### src/rtl/accumulator_pkg.sv
// Shared DCIM width constants for the accumulator.
// The accumulator parameters default to these values.
package accumulator_pkg;

    localparam int unsigned DCIM_INPUT_WIDTH  = 27;
    localparam int unsigned DCIM_OUTPUT_WIDTH = 51;
    localparam int unsigned DCIM_CNT_WIDTH    = 8;

endpackage

### src/rtl/accumulator.sv
// MSB-first shift-and-add accumulator with a sticky overflow flag and a saturating step counter.
// Each non-start cycle computes acc = (acc << 1) + psum_in, wrapping modulo 2^OUTPUT_WIDTH.
module accumulator
    import accumulator_pkg::*;
#(
    parameter int unsigned INPUT_WIDTH  = DCIM_INPUT_WIDTH,
    parameter int unsigned OUTPUT_WIDTH = DCIM_OUTPUT_WIDTH,
    parameter int unsigned CNT_WIDTH    = DCIM_CNT_WIDTH
) (
    input  logic                    clk,
    input  logic                    rst,
    input  logic                    start_acc,
    input  logic [INPUT_WIDTH-1:0]  psum_in,
    output logic [OUTPUT_WIDTH-1:0] nout,
    output logic                    ovf,
    output logic [CNT_WIDTH-1:0]    step_cnt
);

    logic [OUTPUT_WIDTH:0]   sum_c;
    logic [OUTPUT_WIDTH-1:0] acc_next;
    logic                    ovf_next;
    logic [CNT_WIDTH-1:0]    cnt_next;

    // One extra bit on the shift-add exposes the carry out of the accumulator width.
    always_comb begin
        sum_c    = '0;
        acc_next = nout;
        ovf_next = ovf;
        cnt_next = step_cnt;
        if (start_acc) begin
            acc_next = '0;
            ovf_next = 1'b0;
            cnt_next = '0;
        end else begin
            sum_c    = (OUTPUT_WIDTH+1)'({nout[OUTPUT_WIDTH-2:0], 1'b0})
                     + (OUTPUT_WIDTH+1)'(psum_in);
            acc_next = sum_c[OUTPUT_WIDTH-1:0];
            ovf_next = ovf | nout[OUTPUT_WIDTH-1] | sum_c[OUTPUT_WIDTH];
            cnt_next = (step_cnt == {CNT_WIDTH{1'b1}}) ? step_cnt
                                                       : step_cnt + CNT_WIDTH'(1);
        end
    end

    always_ff @(posedge clk or posedge rst) begin
        if (rst) begin
            nout     <= '0;
            ovf      <= 1'b0;
            step_cnt <= '0;
        end else begin
            nout     <= acc_next;
            ovf      <= ovf_next;
            step_cnt <= cnt_next;
        end
    end

endmodule

### config.mk
export PLATFORM = ihp-sg13g2
export DESIGN_NAME = accumulator
export DESIGN_NICKNAME = d
export VERILOG_FILES = /design/src/rtl/accumulator_pkg.sv /design/src/rtl/accumulator.sv
export SDC_FILE = /design/constraint.sdc
export NUM_CORES = 1
export LEC_CHECK = 0
export BUFFER_PORTS_ARGS = -buffer_cell sg13g2_buf_2
export CORE_UTILIZATION = 45
export DETAILED_ROUTE_END_ITERATION = 12
export HOLD_SLACK_MARGIN = 0.06
export PLACE_DENSITY = 0.71
export SLEW_MARGIN = 30
export SYNTH_ARGS = -nofsm -noshare
export SYNTH_HDL_FRONTEND = slang
export SYNTH_SLANG_ARGS = --single-unit
### constraint.sdc
create_clock -name clk -period 1.9 [get_ports clk]
set_clock_uncertainty 0.05 [all_clocks]
set_input_delay 0.095 -clock clk [delete_from_list [all_inputs] [get_ports clk]]
set_output_delay 0.095 -clock clk [all_outputs]
set_load 0.1 [all_outputs]
==> results of run 1 <==
[metal layers]
| layer | track usage (%) | wire [um] |
|---|---|---|
| Metal2 | 21.3 | 8370 |
| Metal3 | 11.6 | 5870 |
| Metal5 | 0 | 0 |
| Metal4 | 0 | 334 |
[registers in the layout, summed over array words and instances (netlist names)]
signal	count
nout	51
step_cnt	8
ovf	1
[area by class of cell]
type | count | area [um^2]
Clock inverter | 4 | 21.8
Sequential cell | 60 | 2950
Fill cell | 832 | 5900
Clock buffer | 17 | 392
Multi-Input combinational cell | 368 | 3820
Timing Repair Buffer | 182 | 1790
Inverter | 19 | 103
[worst min-delay path, cell delays in order]
cell     delay [ps]
buf_2            80
nand2_1          50
nand2_1          40
xor2_1          100
nor2_1           50
[path summary, 6_finish.rpt]
path / startpoint / endpoint / slack [ps] / cells past startpoint
worst max-delay path: nout[9] / ovf / -8 / 15
worst min-delay path: psum_in[4] / nout[5] / 80 / 5
worst max register to register: nout[9] / ovf / -8 / 15
worst min register to register: step_cnt[7] / step_cnt[7] / 280 / 2
max in group asynchronous: rst / nout[12] / 840 / 5
min in group asynchronous: rst / nout[21] / 370 / 3
[what timing repair did]
item | 4_1_cts | 5_1_grt
gates resized for setup | 2 | 16
endpoints found under the hold margin | 25 | 0
setup buffers | 6 | 17
endpoints found under the setup margin | 10 | 30
pin swaps | 7 | 26
hold buffers | 25 | 0
[metrics by stage]
stage | instances | cell area (um^2) | power [mW] | util [%] | hold WS (ps)
2_1_floorplan | 468 | 7040 | 3.80 | - | 135
3_3_place_gp | 583 | 8030 | 4.23 | 53.6 | 219
3_5_place_dp | 583 | 8030 | 4.26 | 53.6 | 222
4_1_cts | 635 | 8900 | 5.37 | 59.4 | 64.2
5_1_grt | 650 | 9080 | 5.72 | 60.6 | 104
6_report | 650 | 9080 | 5.44 | 60.6 | 76.2
[cells in the final DEF, fill, tap and decap left out, types with 7 or more instances in the layout]
| cell type | synthesis | layout |
|---|---|---|
| a21oi_1 | 30 | 28 |
| buf_8 | 0 | 20 |
| a22oi_1 | 7 | 7 |
| or3_1 | 7 | 7 |
| and2_1 | 16 | 15 |
| buf_2 | 3 | 93 |
| xor2_1 | 18 | 18 |
| dfrbpq_1 | 60 | 54 |
| nand4_1 | 10 | 10 |
| buf_1 | 14 | 59 |
| dlygate4sd3_1 | 0 | 24 |
| xnor2_1 | 38 | 38 |
| nand3_1 | 24 | 24 |
| o21ai_1 | 29 | 29 |
| or2_1 | 11 | 11 |
| nor2b_1 | 10 | 10 |
| a221oi_1 | 7 | 7 |
| inv_1 | 19 | 23 |
| nand2_1 | 35 | 35 |
| nor2_1 | 75 | 73 |
[logic make-up (layout without fill, tap and decap cells)]
group,Yosys count,after routing,share of synthesized area (%)
DFF,60,60,42.2
AOI/OAI and AO/OA,84,84,12.4
buffers and inverters,40,222,4.16
xor gates and xnor gates,56,56,11.7
muxes,5,5,1.30
and+or+nand+nor,223,223,28.3
[where the power goes]
part	switching (mW)	total, mW	internal [mW]
registers	0.183	2.21	2.03
logic	1.46	2.22	0.764
clock network	0.371	1.01	0.639
==> impl_metrics.py, run 1 <==
metrics = {
    "timing": {
        "drv_fanout": 1,
        "min_period_ps": 1910,
        "setup-tns-final_ps": -8.84,
        "rsz0062_at_grt": "true",
        "relSlewSlack_pct": 89.0,
        "clock.fmax_mhz": 524,
        "period_share_pct": 100,
        "drv_slew": 0,
        "tightest_slew_ps": 276,
        "setup_violations": 2,
        "layout_setup_ws_ps": -7.77,
        "hold_viol": 0,
    },
    "logic_synthesis": {
        "synthTopCellsByCount": "nor2_1 (75), dfrbpq_1 (60), xnor2_1 (38), nand2_1 (35), a21oi_1 (30)",
        "ys_warn_count": 1,
        "ys_types": 36,
        "synth_cells": 468,
        "synth_seq_area_share_pct": 42.2,
        "synth.avg_cell_area_um2": 14.9,
        "syn_area_um2": 6970,
        "yosysMostFrequentCell": "nor2_1",
        "synthFlopType": "dfrbpq_1",
        "synth_top_area_cell": "dfrbpq_1",
        "synth_top_area_share_pct": 42.2,
        "syn_nets": 498,
        "ys_ff_latch": 60,
        "synthTopCellsByArea": "dfrbpq_1 (42%), xnor2_1 (7.9%), nor2_1 (7.8%)",
    },
    "clock_network": {
        "h-tree-depth": 4,
        "clock_latency_ps": 330,
        "clk_pin_slew_ps": 30,
        "cts_root_buffer": "buf_4",
        "cts_buffer_depth": 2,
        "cts_buffers": 17,
        "cts_tree": "built",
        "cts.sinks": 60,
    },
    "critical_path": {
        "cpPeakStageDelay_ps": 210,
        "start_kind": "flip-flop",
        "cpLargestDelayFamily": "compound AO/OA/AOI/OAI gates",
        "arrival_ps": 2080,
        "path_max_fanout": 6,
        "cp_num_buf_inv": 5,
        "crit_chain": "buf_1 -> a22oi_1 -> nor2_2 -> nor4_2 -> a21oi_2 -> a21o_2 -> a221oi_1 -> o21ai_1 -> buf_4 -> buf_1 -> buf_8 -> nand4_1 -> buf_2 -> o21ai_1 -> and2_1",
        "crit_type": "flip-flop to flip-flop",
        "crit_slowest_cell": "nor4_2",
        "required_ps": 2070,
        "end_kind": "flip-flop",
    },
    "worst_hold_path": {
        "min_path_type": "primary input to flip-flop",
    },
    "layout": {
        "diodes": 0,
        "area_growth_pct": 30.2,
        "nNetsFinal": 678,
        "drive_gt1_share_pct": 22.8,
    },
    "routing": {
        "first_iter_violations": 243,
        "firstDrtPassIters": 4,
        "post_drt_via_cell_ratio": 5.71,
        "vias": 3709,
        "ant_nets": 0,
        "wl_per_cell_um": 22.4,
        "routed_wl_um": 14600,
        "drc": 0,
    },
    "floorplanning": {
        "core_um2": 15000,
        "boundaryPins": 90,
        "start_util_pct": 46.5,
        "die_h_um": 159,
        "fp.dieW_um": 159,
        "nWellTaps": 0,
        "rows": 32,
        "fp.dieArea_um2": 25400,
    },
    "place": {
        "pre_cts_slack_ps": -22.3,
        "gp_congestion": 0.499,
        "port_buffers": 89,
        "hpwl_um": 11100,
    },
    "grt": {
        "grt.total_usage_pct": 7.92,
        "first_global_vias": 3775,
        "antenna_found_initial": 0,
        "grt_pass1_wl_um": 23700,
        "overflow": 0,
        "grt_start_max_net_pins": 17,
    },
    "run": {
        "drv_cap": 0,
    },
    "power": {
        "powerDensity_nw_per_um2": 599,
        "vdd_drop_max_v": 0.00463,
        "leakagePower_nw": 421,
    },
    "run_status": {
        "violations": "max-fanout violations, negative setup slack",
        "status": "complete, but fails checks",
    },
}
Power figures use the tool's default switching activity.
==> run 2, diff against run 1 <==
Settings changed: CORE_MARGIN set to 22.
==> run 2 against run 1 <==
The run still ends with max-fanout violations, negative setup slack unresolved; global-route usage down 0.72 points; cell count up 2.8%; critical endpoint is now nout[41]; non-clock buffer count up 18; critical path depth down 3; flip-flop and latch count unchanged; via count up 2.9%.
==> impl_metrics.py, run 2 (synthesis gave the netlist of run 1 again) <==
metrics = {
    "run_status": {
        "status": "complete, but fails checks",
        "violations": "max-fanout violations, negative setup slack",
    },
    "clock_network": {
        "cts_root_buffer": "buf_4",
        "cts_buffers": 17,
        "clk_pin_slew_ps": 30,
        "h-tree-depth": 4,
        "cts_buffer_depth": 2,
        "cts.sinks": 60,
        "clock_latency_ps": 340,
        "cts_tree": "built",
    },
    "critical_path": {
        "required_ps": 2070,
        "crit_slowest_cell": "dfrbpq_2",
        "path_max_fanout": 8,
        "cp_num_buf_inv": 3,
        "crit_chain": "xor2_1 -> buf_1 -> and3_1 -> or3_2 -> a21o_2 -> a221oi_1 -> o21ai_1 -> buf_8 -> nand4_1 -> buf_2 -> nor2b_2 -> mux2_1",
        "arrival_ps": 2160,
        "cpLargestDelayFamily": "simple AND/OR/NAND/NOR gates",
        "start_kind": "flip-flop",
        "crit_type": "flip-flop to flip-flop",
        "cpPeakStageDelay_ps": 200,
        "end_kind": "flip-flop",
    },
    "floorplanning": {
        "start_util_pct": 46.4,
        "fp.dieW_um": 168,
        "die_h_um": 168,
        "rows": 32,
        "fp.dieArea_um2": 28400,
        "core_um2": 15000,
        "boundaryPins": 90,
        "nWellTaps": 0,
    },
    "place": {
        "port_buffers": 89,
        "gp_congestion": 0.531,
        "dp_cells": 585,
        "hpwl_um": 11200,
    },
    "timing": {
        "hold_viol": 0,
        "tightest_slew_ps": 258,
        "period_share_pct": 105,
        "drv_fanout": 1,
        "clock.fmax_mhz": 502,
        "setup_violations": 20,
        "drv_slew": 0,
        "min_period_ps": 1990,
        "relSlewSlack_pct": 89.7,
        "layout_setup_ws_ps": -93.7,
        "rsz0062_at_grt": "true",
    },
    "power": {
        "vdd_drop_max_v": 0.0103,
        "p_total_mw": 5.58,
        "powerDensity_nw_per_um2": 603,
        "leakagePower_nw": 421,
    },
    "routing": {
        "post_drt_via_cell_ratio": 5.71,
        "routed_wl_um": 15500,
        "first_iter_violations": 218,
        "drc": 0,
        "wl_per_cell_um": 23.1,
        "firstDrtPassIters": 4,
        "ant_nets": 0,
        "vias": 3816,
    },
    "grt": {
        "overflow": 0,
        "grt.total_usage_pct": 7.20,
        "first_global_vias": 3679,
        "antenna_found_initial": 0,
        "grt_pass1_wl_um": 23300,
        "grt_start_max_net_pins": 17,
    },
    "worst_hold_path": {
        "min_path_type": "primary input to flip-flop",
    },
    "layout": {
        "final_common_cell": "buf_2",
        "mostFrequentLayoutCells": "buf_2 (97), nor2_1 (74), buf_1 (73), dfrbpq_1 (52), xnor2_1 (38)",
        "post_layout_nonfiller_instances": 668,
        "area_growth_pct": 32.8,
        "nNetsFinal": 696,
        "drive_gt1_share_pct": 23.8,
        "diodes": 0,
        "layout_top_registers": "nout (51), step_cnt (8), ovf (1)",
        "largest_register_ffs": 51,
        "regMostFlops": "nout",
    },
    "run": {
        "drv_cap": 0,
    },
}
==> run 2: changes by cell type in the layout (fill, tap and decap cells not counted), moves of 2 or more <==
cell / before / now
dfrbpq_2: 6 / 8
buf_8: 20 / 22
a21oi_2: 6 / 8
a21oi_1: 28 / 26
buf_2: 93 / 97
buf_1: 59 / 73
dfrbpq_1: 54 / 52
==> run 2: final cells by class <==
| class | instances | area, um^2 |
|---|---|---|
| fillers | 800 | 5780 |
| repair buffers | 200 | 1940 |
| clock buffers | 17 | 392 |
| multi-input cells | 368 | 3840 |
| flip-flops and latches | 60 | 2950 |
| clock inverters | 4 | 21.8 |
| inverters | 19 | 103 |
==> run 2: through the flow <==
step	worst slack (ps)	util (%)	setup TNS [ps]	hold slack, ps	cell area (um^2)
floorplan	-285	-	-5030	135	7040
detailed placement	-26.2	53.6	-84.6	210	8060
global placement	20.0	53.6	0	205	8060
CTS	-5.30	59.9	-9.28	69.0	9000
finish	-93.7	61.6	-998	85.3	9260
global route	-226	61.6	-4030	61.0	9260
==> run 2: path summary, 6_finish.rpt <==
check,startpoint,endpoint,depth (start not counted),slack (ps)
max,nout[9],nout[41],12,-90
min,psum_in[12],nout[13],5,90
max reg2reg,nout[9],nout[41],12,-90
min reg2reg,step_cnt[7],step_cnt[7],2,280
max in group asynchronous,rst,step_cnt[4],5,850
min in group asynchronous,rst,nout[23],3,430
==> run 2: worst min-delay path, cell delays in order <==
cell	delay, ps
buf_2	80
and2_1	110
a21oi_1	40
xnor2_1	70
nor2_1	30
==> run 2: what timing repair did <==
item | in CTS | in global routing
endpoints found under the hold margin | 32 | 0
gates resized for setup | 9 | 19
setup endpoints to repair | 10 | 32
setup buffers | 16 | 27
hold buffers | 24 | 0
pin swaps | 22 | 27
==> run 2: layer usage <==
metal | share of wire (%) | global-route usage, % | up-vias | wire length [um]
Metal1 | - | - | 2043 | -
Metal2 | 58 | 19.8 | 1668 | 8920
Metal3 | 38 | 10.1 | 105 | 5920
Metal4 | 4.0 | 0.0961 | 0 | 619
Metal5 | 0 | 0 | - | 0
==> run 2: report_power, final <==
part	switching (mW)	internal, mW	total [mW]
sequential	0.172	2.03	2.20
combinational	1.52	0.845	2.37
clock	0.374	0.640	1.01
==> run 3, diff against run 2 <==
Settings changed: HOLD_SLACK_MARGIN 0.06 to 0.12, PLACE_DENSITY 0.71 to 0.68, SLEW_MARGIN 30 to not set.
Clock period 1.9 ns to 2.4 ns, I/O delays scaled along.
==> run 3 against run 2 <==
The run ends with max-fanout violations unresolved; non-clock buffer count decreased by 59; critical path depth is 1 lower; global-route usage is 0.27 points lower; via count decreased by 6.6%; sequential power decreased by 20%; combinational power fell by 32%; clock-buffer cell count unchanged; core utilization is 4.1 points lower; first-iteration DRC count is 28% lower; critical path type unchanged; critical endpoint is now nout[39].
==> impl_metrics.py, run 3 (synthesis gave the netlist of run 1 again) <==
metrics = {
    "timing": {
        "setup_violations": 0,
        "period_share_pct": 89.3,
        "drv_fanout": 1,
        "relSlewSlack_pct": 88.6,
        "rsz0062_at_grt": "false",
        "hold_viol": 0,
        "min_period_ps": 2140,
        "drv_slew": 0,
        "setup-tns-final_ps": 0,
        "clock.fmax_mhz": 466,
        "tightest_slew_ps": 285,
    },
    "floorplanning": {
        "rows": 32,
        "nWellTaps": 0,
        "fp.dieArea_um2": 28400,
        "fp.dieW_um": 168,
        "boundaryPins": 90,
        "die_h_um": 168,
        "core_um2": 15000,
        "start_util_pct": 46.4,
    },
    "routing": {
        "routed_wl_um": 14400,
        "dr_wl_metal4_um": 235,
        "post_drt_via_cell_ratio": 5.86,
        "first_iter_violations": 158,
        "ant_nets": 0,
        "firstDrtPassIters": 4,
        "metal3WireLength_um": 5900,
        "vias": 3566,
        "route.layer.metal2.wl_um": 8230,
        "drc": 0,
        "wl_per_cell_um": 23.6,
    },
    "power": {
        "leakagePower_nw": 450,
        "vdd_drop_max_v": 0.00791,
        "powerDensity_nw_per_um2": 480,
    },
    "clock_network": {
        "cts_root_buffer": "buf_4",
        "cts.sinks": 60,
        "clock_latency_ps": 320,
        "cts_buffer_depth": 2,
        "cts_buffers": 17,
        "cts_tree": "built",
        "clk_pin_slew_ps": 30,
        "h-tree-depth": 4,
    },
    "worst_hold_path": {
        "min_path_type": "primary input to flip-flop",
    },
    "layout": {
        "regMostFlops": "nout",
        "mostFrequentLayoutCells": "buf_2 (91), nor2_1 (75), dfrbpq_1 (60), xnor2_1 (38), nand2_1 (35)",
        "nNetsFinal": 637,
        "utilization_pct": 57.5,
        "drive_gt1_share_pct": 20.0,
        "largest_register_ffs": 51,
        "layout_top_registers": "nout (51), step_cnt (8), ovf (1)",
        "final_area_um2": 8640,
        "diodes": 0,
        "area_growth_pct": 23.9,
        "final_common_cell": "buf_2",
    },
    "critical_path": {
        "end_kind": "flip-flop",
        "required_ps": 2550,
        "crit_type": "flip-flop to flip-flop",
        "start_kind": "flip-flop",
        "path_max_fanout": 8,
        "arrival_ps": 2290,
    },
    "place": {
        "gp_congestion": 0.546,
        "hpwl_um": 11300,
        "port_buffers": 89,
        "placed_cell_area_um2": 7770,
    },
    "run_status": {
        "status": "complete, but fails checks",
        "violations": "max-fanout violations",
    },
    "run": {
        "drv_cap": 0,
    },
    "grt": {
        "grt_start_max_net_pins": 17,
        "grt.total_usage_pct": 6.93,
        "first_global_vias": 3580,
        "overflow": 0,
        "antenna_found_initial": 0,
        "grt_pass1_wl_um": 22800,
    },
}
[run 3: layer usage]
layer,part of all wire [%],global-route usage [%]
Metal4,1.6,0
Metal2,57,18.4
Metal5,0,0
Metal3,41,10.3
[run 3: path summary, 6_finish.rpt]
path	start	endpoint	slack, ps	depth (start not counted)
worst max-delay path	nout[9]	nout[39]	260	11
worst min-delay path	psum_in[15]	nout[15]	130	4
worst max register to register	nout[9]	nout[39]	260	11
worst min register to register	step_cnt[7]	step_cnt[7]	280	2
max in group asynchronous	rst	nout[2]	1180	6
min in group asynchronous	rst	nout[17]	380	3
[run 3: power by group]
part           internal [mW]  switching [mW]  total, mW
sequential              1.60           0.152       1.75
combinational          0.512            1.09       1.61
clock                  0.505           0.290      0.795
total                   2.62            1.53       4.15
[run 3: critical path: stages, from the launching register on]
cell and delay [ps]:
dfrbpq_1 220, xor2_1 210, nand3_1 140, a22oi_1 100
or3_2 140, a21o_2 130, a221oi_1 140, o21ai_1 180
nand4_1 290, buf_2 190, or3_1 160, a21oi_1 70
[run 3: layout make-up]
cell class	count	area, um^2
clock buffer	17	392
timing repair buffer	141	1440
inverter	19	103
multi-input combinational	368	3740
clock inverter	4	21.8
sequential	60	2940
fill	840	6400
[run 3: per-stage QoR]
step                      power (mW)  hold WS, ps  instances  worst slack [ps]
final                           4.15          126        609               256
after CTS                       4.18          131        609               183
after global placement          3.28          244        560               333
after global routing            4.34          134        609              59.5
after detailed placement        3.31          242        560               206
after floorplan                 3.00          160        468               181
[run 3: timing repair]
item,4_1_cts,5_1_grt
setup buffers,0,0
gates resized for setup,0,1
endpoints found under the hold margin,30,0
setup endpoints to repair,0,3
hold buffers,28,0
